### config.mk
export PLATFORM = ihp-sg13g2
export DESIGN_NAME = dpram_port_arbiter
export DESIGN_NICKNAME = d
export VERILOG_FILES = /design/src/rtl/dpram_arb_pkg.sv /design/src/rtl/dpram_port_arbiter_rr_arb2.sv /design/src/rtl/dpram_port_arbiter.sv
export SDC_FILE = /design/constraint.sdc
export NUM_CORES = 1
export LEC_CHECK = 0
export BUFFER_PORTS_ARGS = -buffer_cell sg13g2_buf_2
export CORE_AREA = 17 17 132 135
export CTS_CLUSTER_DIAMETER = 150
export DETAILED_ROUTE_END_ITERATION = 16
export DIE_AREA = 0 0 149 152
export HOLD_SLACK_MARGIN = 0.12
export PLACE_DENSITY = 0.79
export SYNTH_ARGS = -nofsm -noshare
export SYNTH_HDL_FRONTEND = slang
export SYNTH_HIERARCHICAL = 1
export SYNTH_SLANG_ARGS = --single-unit
### constraint.sdc
create_clock -name clk -period 1.32 [get_ports clk]
set_clock_uncertainty 0.2 [all_clocks]
set_input_delay 0 -clock clk [delete_from_list [all_inputs] [get_ports clk]]
set_output_delay 0 -clock clk [all_outputs]
set_load 0.02 [all_outputs]
### src/rtl/dpram_arb_pkg.sv
// Shared types for the dual-port RAM arbiter: requester id, read response tag
// and requester count.
package dpram_arb_pkg;

   localparam int NUM_REQ = 2;

   typedef logic req_id_t;

   typedef struct packed {
      logic    valid;
      req_id_t id;
   } rd_tag_t;

endpackage

### src/rtl/dpram_port_arbiter_rr_arb2.sv
// Two-input round-robin arbiter. The last-grant pointer only moves on a grant
// cycle. Grants are combinational and held low while reset is asserted.
module rr_arb2
   import dpram_arb_pkg::*;
(
   input  logic       clk,
   input  logic       reset,
   input  logic [1:0] req,
   output logic [1:0] gnt,
   output req_id_t    gnt_id
);

   req_id_t last_id;

   always_comb begin
      gnt = 2'b00;
      if (reset) begin
         if (req[0] && req[1]) begin
            gnt = last_id ? 2'b01 : 2'b10;
         end else begin
            gnt = req;
         end
      end
      gnt_id = gnt[1];
   end

   // Reset to "requester 1 went last" so requester 0 wins the first contention.
   always_ff @(posedge clk) begin
      if (!reset) begin
         last_id <= 1'b1;
      end else if (|gnt) begin
         last_id <= gnt_id;
      end
   end

endmodule

### src/rtl/dpram_port_arbiter.sv
// Shares one simple dual-port RAM between two requesters, with independent
// round-robin read and write arbiters. Optional DPRAM_ARB_RAW_BYPASS_EN returns
// new data for same-cycle read/write to the same address.
module dpram_port_arbiter
   import dpram_arb_pkg::*;
#(
   parameter int WIDTH = 32,
   parameter int DEPTH = 10,
   parameter int WORDS = 1024
) (
   input  logic             clk,
   input  logic             reset,
   output logic [31:0]      length,
   input  logic             r0_req,
   input  logic             r1_req,
   input  logic [31:0]      r0_addr,
   input  logic [31:0]      r1_addr,
   output logic             r0_gnt,
   output logic             r1_gnt,
   output logic             r0_rvalid,
   output logic             r1_rvalid,
   output logic [WIDTH-1:0] r0_rdata,
   output logic [WIDTH-1:0] r1_rdata,
   input  logic             w0_req,
   input  logic             w1_req,
   input  logic [31:0]      w0_addr,
   input  logic [31:0]      w1_addr,
   input  logic [WIDTH-1:0] w0_din,
   input  logic [WIDTH-1:0] w1_din,
   output logic             w0_gnt,
   output logic             w1_gnt,
   output logic [31:0]      ram_raddress,
   output logic [31:0]      ram_waddress,
   output logic [WIDTH-1:0] ram_din,
   output logic             ram_we,
   output logic             ram_oe,
   input  logic [WIDTH-1:0] ram_dout
);

   logic [NUM_REQ-1:0] rd_req, rd_gnt, wr_req, wr_gnt;
   req_id_t            rd_id, wr_id;
   rd_tag_t            tag;
   logic [WIDTH-1:0]   rd_word;

   assign length = 32'(WORDS);
   assign rd_req = {r1_req, r0_req};
   assign wr_req = {w1_req, w0_req};

   rr_arb2 u_rd_arb (.clk(clk), .reset(reset), .req(rd_req), .gnt(rd_gnt), .gnt_id(rd_id));
   rr_arb2 u_wr_arb (.clk(clk), .reset(reset), .req(wr_req), .gnt(wr_gnt), .gnt_id(wr_id));

   assign r0_gnt = rd_gnt[0];
   assign r1_gnt = rd_gnt[1];
   assign w0_gnt = wr_gnt[0];
   assign w1_gnt = wr_gnt[1];

   assign ram_oe       = |rd_gnt;
   assign ram_we       = |wr_gnt;
   assign ram_raddress = rd_gnt[1] ? r1_addr : r0_addr;
   assign ram_waddress = wr_gnt[1] ? w1_addr : w0_addr;
   assign ram_din      = wr_gnt[1] ? w1_din  : w0_din;

   always_ff @(posedge clk) begin
      if (!reset) begin
         tag <= '0;
      end else begin
         tag.valid <= |rd_gnt;
         tag.id    <= rd_id;
      end
   end

`ifdef DPRAM_ARB_RAW_BYPASS_EN
   logic             byp_hit;
   logic [WIDTH-1:0] byp_data;

   always_ff @(posedge clk) begin
      if (!reset) begin
         byp_hit  <= 1'b0;
         byp_data <= '0;
      end else begin
         byp_hit  <= ram_oe && ram_we &&
                     (ram_raddress[DEPTH-1:0] == ram_waddress[DEPTH-1:0]);
         byp_data <= ram_din;
      end
   end

   assign rd_word = byp_hit ? byp_data : ram_dout;
`else
   assign rd_word = ram_dout;
`endif

   // Gated by reset so a response pending when reset arrives is dropped.
   assign r0_rvalid = reset && tag.valid && (tag.id == 1'b0);
   assign r1_rvalid = reset && tag.valid && (tag.id == 1'b1);
   assign r0_rdata  = r0_rvalid ? rd_word : '0;
   assign r1_rdata  = r1_rvalid ? rd_word : '0;

endmodule

==> results of run 1 <==
## flip-flops by register name, indices dropped and copies added (netlist names)
register	cells
tag	2
u_wr_arb/last_id	1
u_rd_arb/last_id	1
## layout make-up
cell class	count	area share (%)
clock buffer	3	0.389
inverter	36	1.75
multi-input combinational	180	22.9
sequential	4	1.77
tie	36	2.33
timing repair buffer	663	70.9
## synth_stat cells, drive strengths merged
cell    number  area share [%]
a21oi        2            0.50
mux2        96              48
tielo        1            0.20
tiehi        3            0.60
and3         1            0.35
o21ai        3            0.75
dfrbpq       4             5.4
nand3b       1            0.35
nor2        36              10
inv         36             5.4
nand2        4            0.80
and2        35             8.7
or2          2            0.50
buf         53              18
## power groups by stage
stage	registers (µW)	logic (µW)	clock network, µW
after detailed placement	171	927	0
after global routing	173	1610	127
after CTS	170	1190	115
after global placement	171	904	0
final	173	1570	117
after floorplan	170	490	0
## layer usage
layer	track usage, %	wire, µm	vias up	share of wire, %
Metal1	-	-	2107	-
Metal2	46.1	18000	2771	43
Metal3	26.0	15900	755	38
Metal4	4.90	7660	46	18
Metal5	0.223	320	-	0.76
## worst min-delay path, delay by kind of cell
kind     cells  cell delay, ns
buf+inv      2            0.19
mux          1            0.11
## logic make-up after synthesis
group | after synthesis
muxes | 96
and+or+nand+nor | 79
AOI/OAI and AO/OA | 5
other | 4
DFF | 4
buffers and inverters | 89
## worst paths after layout
check                                      from           endpoint  slack, ns  depth (start not counted)
hold reg to reg   u_rd_arb/last_id$_SDFFE_PN1P_  tag[1]$_SDFF_PN0_       0.39                          4
setup / recovery  u_wr_arb/last_id$_SDFFE_PN1P_         ram_din[1]      -0.05                          6
setup reg to reg  u_rd_arb/last_id$_SDFFE_PN1P_  tag[0]$_SDFF_PN0_      -0.01                          5
hold / removal                       w1_din[23]        ram_din[23]       0.09                          3
## stage by stage
step	hold slack [ns]	setup WS (ns)	setup TNS, ns	total power [µW]
floorplan	-0.135	0.245	0	661
global placement	0.0129	0.137	0	1070
detailed placement	0.0159	0.100	0	1100
CTS	-0.0514	0.00381	0	1480
global route	0.0821	-0.0691	-2.08	1910
finish	0.0944	-0.0536	-0.709	1860
## what timing repair did
item,CTS,global route
resized for setup,8,29
pin swaps,0,1
hold buffers,139,91
hold endpoints to repair,166,93
setup endpoints to repair,47,77
==> flow_summary.toml, run 1 <==
[outcome]
status = "finished, violations left"
violations = "setup timing"

[detailed_routing]
finalWirelength_mm = 41.9
drt_iter0_drc = 977
vias = 5679
drc_errors = 0
wl_per_cell_um = 45.4
viasPerCell = 6.16
firstDrtPassIters = 4
drtAntennaViolNets = 0

[cells_and_area]
nNetsFinal = 1154
num_antenna_cells = 0
drive_gt1_share_pct = 49.9
final_cell_mix = "buf_2, dlygate4sd3_1, mux2_1, inv_1, and2_1"
final_cells = 922
finish.instance_area_um2 = 11200
final_util_pct = 86.1
layout_commonest_cell = "buf_2"
area_growth_pct = 208
nFillCells = 321
ff_latch_area_um2 = 198
multiInputGateArea_um2 = 2560

[floorplan]
die_w_um = 149
ioPinCount = 430
core_area_um2 = 13000
start_util_pct = 27.9
num_rows = 30
die-area_um2 = 22600
chipHeight_um = 152
tap_cells = 0

[worst_setup_path]
critPathTopFamily = "buffers and inverters"
cp-end-kind = "output pin"
critPathMaxFanout = 8
worst-path-buf-inv = 3
crit_type = "reg2out"
critPathSlowestCell = "mux2_1"
crit_arrival_ns = 1.17
path_cells = "and2_2, nor2_2, buf_8, buf_2, mux2_1, buf_2"
cp-start-kind = "flop"
cpMostUsedCell = "buf_2"
cpPeakStageDelay_ns = 0.22
required_ns = 1.12

[cts]
cts_setup_buffers = 0
cts-root-buf = "buf_4"
cts_max_level = 1
tritoncts = "built"
clk_pin_slew_ns = 0.03
clkLatencyLatePin_ns = 0.16
cts_sinks = 4
cts_made_buffers = 3
clk_path_buf_depth = 2

[grt]
grt_overflow = 0
grt_pass1_wl_mm = 44.6
grt_pass1_vias = 4555
groute.usage.overall_pct = 18.7
antenna_found_initial = 0
grt_max_degree = 9

[yosys]
synth_xor_area_share_pct = 0
synth_compound_area_share_pct = 1.25
synth_mux_area_share_pct = 47.9
yosys_warnings = 5
avgSynthCellArea_um2 = 13.1
synth_area_um2 = 3640
synth_comb_area_leader = "multiplexers"
postSynthCellCount = 277
ys_seq_area_share_pct = 5.39
synth_cell_types = 18
synth_simple_gate_area_share_pct = 20.8
synth-seq-cells = 4

[sta]
worstMarginPinSlew_ns = 0.165
slew_violations = 0
max_slew_margin_pct = 93.4
fin_ws_ns = -0.0536
rsz0062_at_grt = "yes"
max_freq_mhz = 728
drv_fanout = 0
fin_crit_sh_pct = 104
finalSetupViolations = 32
finalCriticalPeriod_ns = 1.37
hold_violations = 0

[placement]
dp_hpwl_mm = 21.2
numPortBuffers = 397
dpl.cell_count = 689
gp_congestion = 0.663
placed_cell_area_um2 = 7180

[job]
maxCapViolations = 0

[power_and_ir_drop]
p_int_uw = 1120
pwr-share-clk_pct = 6.3
power_leakage_uw = 0.301
power.switching_uw = 742
seq_power_share_pct = 9.3
combPwrFrac_pct = 84.4
max-vdd-ir-drop_mv = 3.67
sw_frac_of_total_pct = 39.8
p_per_area_nw_per_um2 = 167

[min_path]
holdCritPathClass = "in2out"
No activity file was read; power rests on OpenSTA's default activity.
==> inputs of run 2 (changes only) <==
CORE_AREA = default   (was 17 17 132 135)
CORE_ASPECT_RATIO = 0.6   (was default)
CORE_MARGIN = 17   (was default)
CORE_UTILIZATION = 30   (was default)
DIE_AREA = default   (was 0 0 149 152)
PLACE_DENSITY = 0.84   (was 0.79)
SKIP_CTS_REPAIR_TIMING = 1   (was default)
==> flow_summary.toml, run 2 (synthesis gave the netlist of run 1 again) <==
[outcome]
status = "finished, violations left"
violations = "setup timing"

[cts]
cts_max_level = 1
cts_made_buffers = 3
tritoncts = "built"
clk_path_buf_depth = 2
clk_pin_slew_ns = 0.02
cts_sinks = 4
cts-root-buf = "buf_8"
clkLatencyLatePin_ns = 0.12

[detailed_routing]
firstDrtPassIters = 4
finalWirelength_mm = 31.0
drc_errors = 0
drtAntennaViolNets = 0
viasPerCell = 5.67
vias = 4686
wl_per_cell_um = 37.5
drt_iter0_drc = 449

[floorplan]
start_util_pct = 30.9
die_w_um = 176
die-area_um2 = 21000
ioPinCount = 430
num_rows = 22
chipHeight_um = 119
core_area_um2 = 11800
tap_cells = 0

[cells_and_area]
largest_reg_flops = 2
nNetsFinal = 1058
final_cell_mix = "buf_2, dlygate4sd3_1, mux2_1, inv_1, and2_1"
drive_gt1_share_pct = 54.4
final_util_pct = 80.7
top_register = "tag"
top_regs = "tag: 2 flops, u_rd_arb/last_id: 1 flops, u_wr_arb/last_id: 1 flops"
num_antenna_cells = 0
nFillCells = 386
layout_commonest_cell = "buf_2"
area_growth_pct = 161

[sta]
fin_crit_sh_pct = 102
finalSetupViolations = 4
drv_fanout = 0
fin_ws_ns = -0.0222
tns_ns = -0.0341
max_slew_margin_pct = 88.0
slew_violations = 0
max_freq_mhz = 745
finalCriticalPeriod_ns = 1.34
hold_violations = 0
worstMarginPinSlew_ns = 0.300

[worst_setup_path]
cp-start-kind = "flop"
crit_path_start = "u_wr_arb/last_id$_SDFFE_PN1P_"
worst-path-buf-inv = 4
path_cells = "and2_1, nor2_2, buf_8, buf_8, buf_4, mux2_1, buf_2"
worst-path-stages = 7
crit_arrival_ns = 1.14
cp-end-kind = "output pin"
crit_path_end = "ram_din[19]"
critPathSlowestCell = "mux2_1"
critPathMaxFanout = 8
crit_type = "reg2out"
cpMostUsedCell = "buf_8"
reg2reg_to = "u_rd_arb/last_id$_SDFFE_PN1P_"
critPathTopFamily = "buffers and inverters"
cpPeakStageDelay_ns = 0.20
reg2reg_from = "u_rd_arb/last_id$_SDFFE_PN1P_"
r2r_cells = 3
regToRegSetupSlack_ns = 0.18
required_ns = 1.12

[grt]
grt_pass1_vias = 3199
grt_pass1_wl_mm = 29.1
grt_overflow = 0
antenna_found_initial = 0
grt_max_degree = 9
groute.usage.overall_pct = 12.8

[power_and_ir_drop]
power_leakage_uw = 0.281
p_per_area_nw_per_um2 = 176
finalPower_uw = 1670
max-vdd-ir-drop_mv = 2.65

[placement]
numPortBuffers = 397
dp_hpwl_mm = 20.1
gp_congestion = 0.675

[job]
maxCapViolations = 0

[min_path]
hp-start = "w1_din[13]"
holdCritPathClass = "in2out"
[run 2: cell count changes in the layout (fill, tap and decap cells not counted), sizes merged]
cell,previous run,this run
dlygate4sd2,1,0
dlygate4sd3,229,138
buf,436,432
[run 2: per-stage QoR]
step                      setup slack (ns)  hold WS, ns  cells  instance area (µm²)
after floorplan                      0.245       -0.135    309                 3870
after global placement               0.143       0.0126    684                 7110
after detailed placement             0.106       0.0153    684                 7110
after CTS                          -0.0387      -0.0916    687                 7180
after global routing               -0.0774       0.0470    826                 9500
final                              -0.0222       0.0333    826                 9500
[run 2: metal layers]
metal | up-vias | routed length, µm | GRT usage (%)
Metal5 | - | 71 | 0
Metal2 | 2319 | 15200 | 33.5
Metal4 | 6 | 3490 | 0.908
Metal1 | 1916 | - | -
Metal3 | 445 | 12200 | 18.7
[run 2: area by class of cell]
class / count / area (µm²) / area share [%]
Sequential cell: 4 / 196 / 2.06
Tie cell: 36 / 261 / 2.75
Inverter: 36 / 196 / 2.06
Timing Repair Buffer: 567 / 6230 / 65.5
Multi-Input combinational cell: 180 / 2550 / 26.9
Clock buffer: 3 / 70.8 / 0.745
[run 2: worst reg2reg max path, delay by kind of cell (launching register included)]
kind	cells	stage delay, ns
compound gates	1	0.12
buf+inv	1	0.39
flops	1	0.19
simple gates	1	0.10
[run 2: worst min-delay path by stage]
| stage | to | depth (start not counted) |
|---|---|---|
| floorplan | u_rd_arb/last_id$_SDFFE_PN1P_ | 1 |
| global placement | u_rd_arb/last_id$_SDFFE_PN1P_ | 3 |
| detailed placement | r1_rdata[16] | 3 |
| CTS | u_wr_arb/last_id$_SDFFE_PN1P_ | 3 |
| global route | ram_din[4] | 3 |
| finish | ram_din[13] | 3 |
[run 2: power by group]
part | total [µW] | switching (µW) | internal [µW]
Sequential | 171 | 3.13 | 168
Clock | 221 | 54.4 | 166
Combinational | 1280 | 579 | 702
Total | 1670 | 636 | 1040
==> inputs of run 3 (changes only) <==
BUFFER_PORTS_ARGS = default   (was -buffer_cell sg13g2_buf_2)
CORE_AREA = 17 17 130 133   (was default)
CORE_ASPECT_RATIO = default   (was 0.6)
CORE_MARGIN = default   (was 17)
CORE_UTILIZATION = default   (was 30)
DIE_AREA = 0 0 147 150   (was default)
DONT_BUFFER_PORTS = 1   (was default)
PLACE_DENSITY = default   (was 0.84)
==> flow_summary.toml, run 3 (synthesis gave the netlist of run 1 again) <==
[detailed_routing]
drt_iter0_drc = 117
viasPerCell = 5.63
wl_per_cell_um = 47.0
wl_metal4_um = 635
firstDrtPassIters = 4
wl_metal3_mm = 8.07
drc_errors = 0
drtAntennaViolNets = 0
vias = 2319
finalWirelength_mm = 19.4
wl_metal2_mm = 10.7

[cells_and_area]
top_regs = "tag: 2 flops, u_rd_arb/last_id: 1 flops, u_wr_arb/last_id: 1 flops"
largest_reg_flops = 2
num_antenna_cells = 0
drive_gt1_share_pct = 21.4
area_growth_pct = 57.9
top_register = "tag"
final_cells = 412
final_cell_mix = "dlygate4sd3_1, mux2_1, inv_1, and2_1, mux2_2"
nNetsFinal = 644
layout_commonest_cell = "dlygate4sd3_1"

[floorplan]
num_rows = 30
start_util_pct = 28.5
die_w_um = 147
die-area_um2 = 22100
core_area_um2 = 12700
ioPinCount = 430
chipHeight_um = 150
tap_cells = 0

[worst_setup_path]
cp-start-kind = "flop"
critPathMaxFanout = 8
crit_type = "reg2out"
r2r_cells = 5
required_ns = 1.12
cp-end-kind = "output pin"
crit_arrival_ns = 1.22

[sta]
slew_violations = 0
max_slew_margin_pct = 88.6
fin_crit_sh_pct = 108
finalSetupViolations = 32
fin_ws_ns = -0.103
worstMarginPinSlew_ns = 0.285
hold_violations = 100
drv_fanout = 0
fin_hold_ws_ns = -0.267
finalCriticalPeriod_ns = 1.42
max_freq_mhz = 703
rsz0062_at_grt = "yes"

[cts]
clkLatencyLatePin_ns = 0.15
cts_sinks = 4
cts_made_buffers = 3
clk_pin_slew_ns = 0.03
clk_path_buf_depth = 2
tritoncts = "built"
cts_max_level = 1
cts-root-buf = "buf_4"

[min_path]
hold_depth = 1
holdCritPathClass = "in2reg"

[power_and_ir_drop]
power_leakage_uw = 0.505
sw_frac_of_total_pct = 39.7
power.switching_uw = 431
p_per_area_nw_per_um2 = 189
seq_power_share_pct = 15.6
max-vdd-ir-drop_mv = 1.48
finalPower_uw = 1090
pwr-share-clk_pct = 10.7
combPwrFrac_pct = 73.7
p_int_uw = 656

[grt]
groute.usage.overall_pct = 8.78
grt_pass1_wl_mm = 20.6
grt_pass1_vias = 1840
grt_max_degree = 11
antenna_found_initial = 0
grt_overflow = 0

[placement]
gp_congestion = 0.709
numPortBuffers = 0
dp_hpwl_mm = 15.1
dpl.cell_count = 286

[job]
maxCapViolations = 0

[outcome]
status = "finished, violations left"
violations = "hold timing, setup timing"
run 3: cell count changes in the layout (fill, tap and decap cells not counted), sizes merged:
cell	delta
dlygate4sd3	-37
buf	-377
run 3: stage by stage:
| step | utilization [%] | setup WS [ns] | TNS (ns) | instance area [µm²] |
|---|---|---|---|---|
| floorplan | - | 0.245 | 0 | 3870 |
| global placement | 29.7 | -0.0570 | -0.737 | 3790 |
| detailed placement | 29.7 | -0.0913 | -1.11 | 3790 |
| CTS | 30.1 | -0.263 | -6.26 | 3830 |
| global route | 45.1 | -0.159 | -3.74 | 5740 |
| finish | 45.1 | -0.103 | -1.60 | 5740 |
run 3: metal layers:
| layer | GRT usage (%) | vias up | part of all wire [%] |
|---|---|---|---|
| Metal1 | - | 1088 | - |
| Metal2 | 21.4 | 1149 | 55 |
| Metal3 | 14.5 | 79 | 42 |
| Metal4 | 0.129 | 3 | 3.3 |
| Metal5 | 0 | - | 0.026 |
run 3: critical path, stage by stage, from the launching register on:
cell and delay [ns]:
dfrbpq_1 0.17, and2_1 0.09, nor2_2 0.09, buf_8 0.10, buf_16 0.07, buf_16 0.06, buf_16 0.07, buf_16 0.07
buf_16 0.07, buf_16 0.07, mux2_2 0.21
run 3: final cells by class:
| type | count | area [µm²] |
|---|---|---|
| fillers | 730 | 6990 |
| multi-input cells | 180 | 2610 |
| repair buffers | 153 | 2440 |
| tie cells | 36 | 261 |
| flip-flops and latches | 4 | 196 |
| inverters | 36 | 196 |
| clock buffers | 3 | 43.5 |
run 3: path summary, 6_finish.rpt:
| check | startpoint | endpoint | slack (ns) |
|---|---|---|---|
| max reg2reg | u_rd_arb/last_id$_SDFFE_PN1P_ | tag[1]$_SDFF_PN0_ | 0.01 |
| min reg2reg | u_rd_arb/last_id$_SDFFE_PN1P_ | tag[0]$_SDFF_PN0_ | 0.41 |
| max | u_wr_arb/last_id$_SDFFE_PN1P_ | ram_din[10] | -0.10 |
| min | reset | tag[0]$_SDFF_PN0_ | -0.27 |
run 3: power by group through the flow:
stage,sequential [µW],combinational [µW],clock (µW)
after floorplan,170,490,0
after global placement,170,550,0
after detailed placement,171,554,0
after CTS,169,558,117
after global routing,170,838,125
final,170,801,116
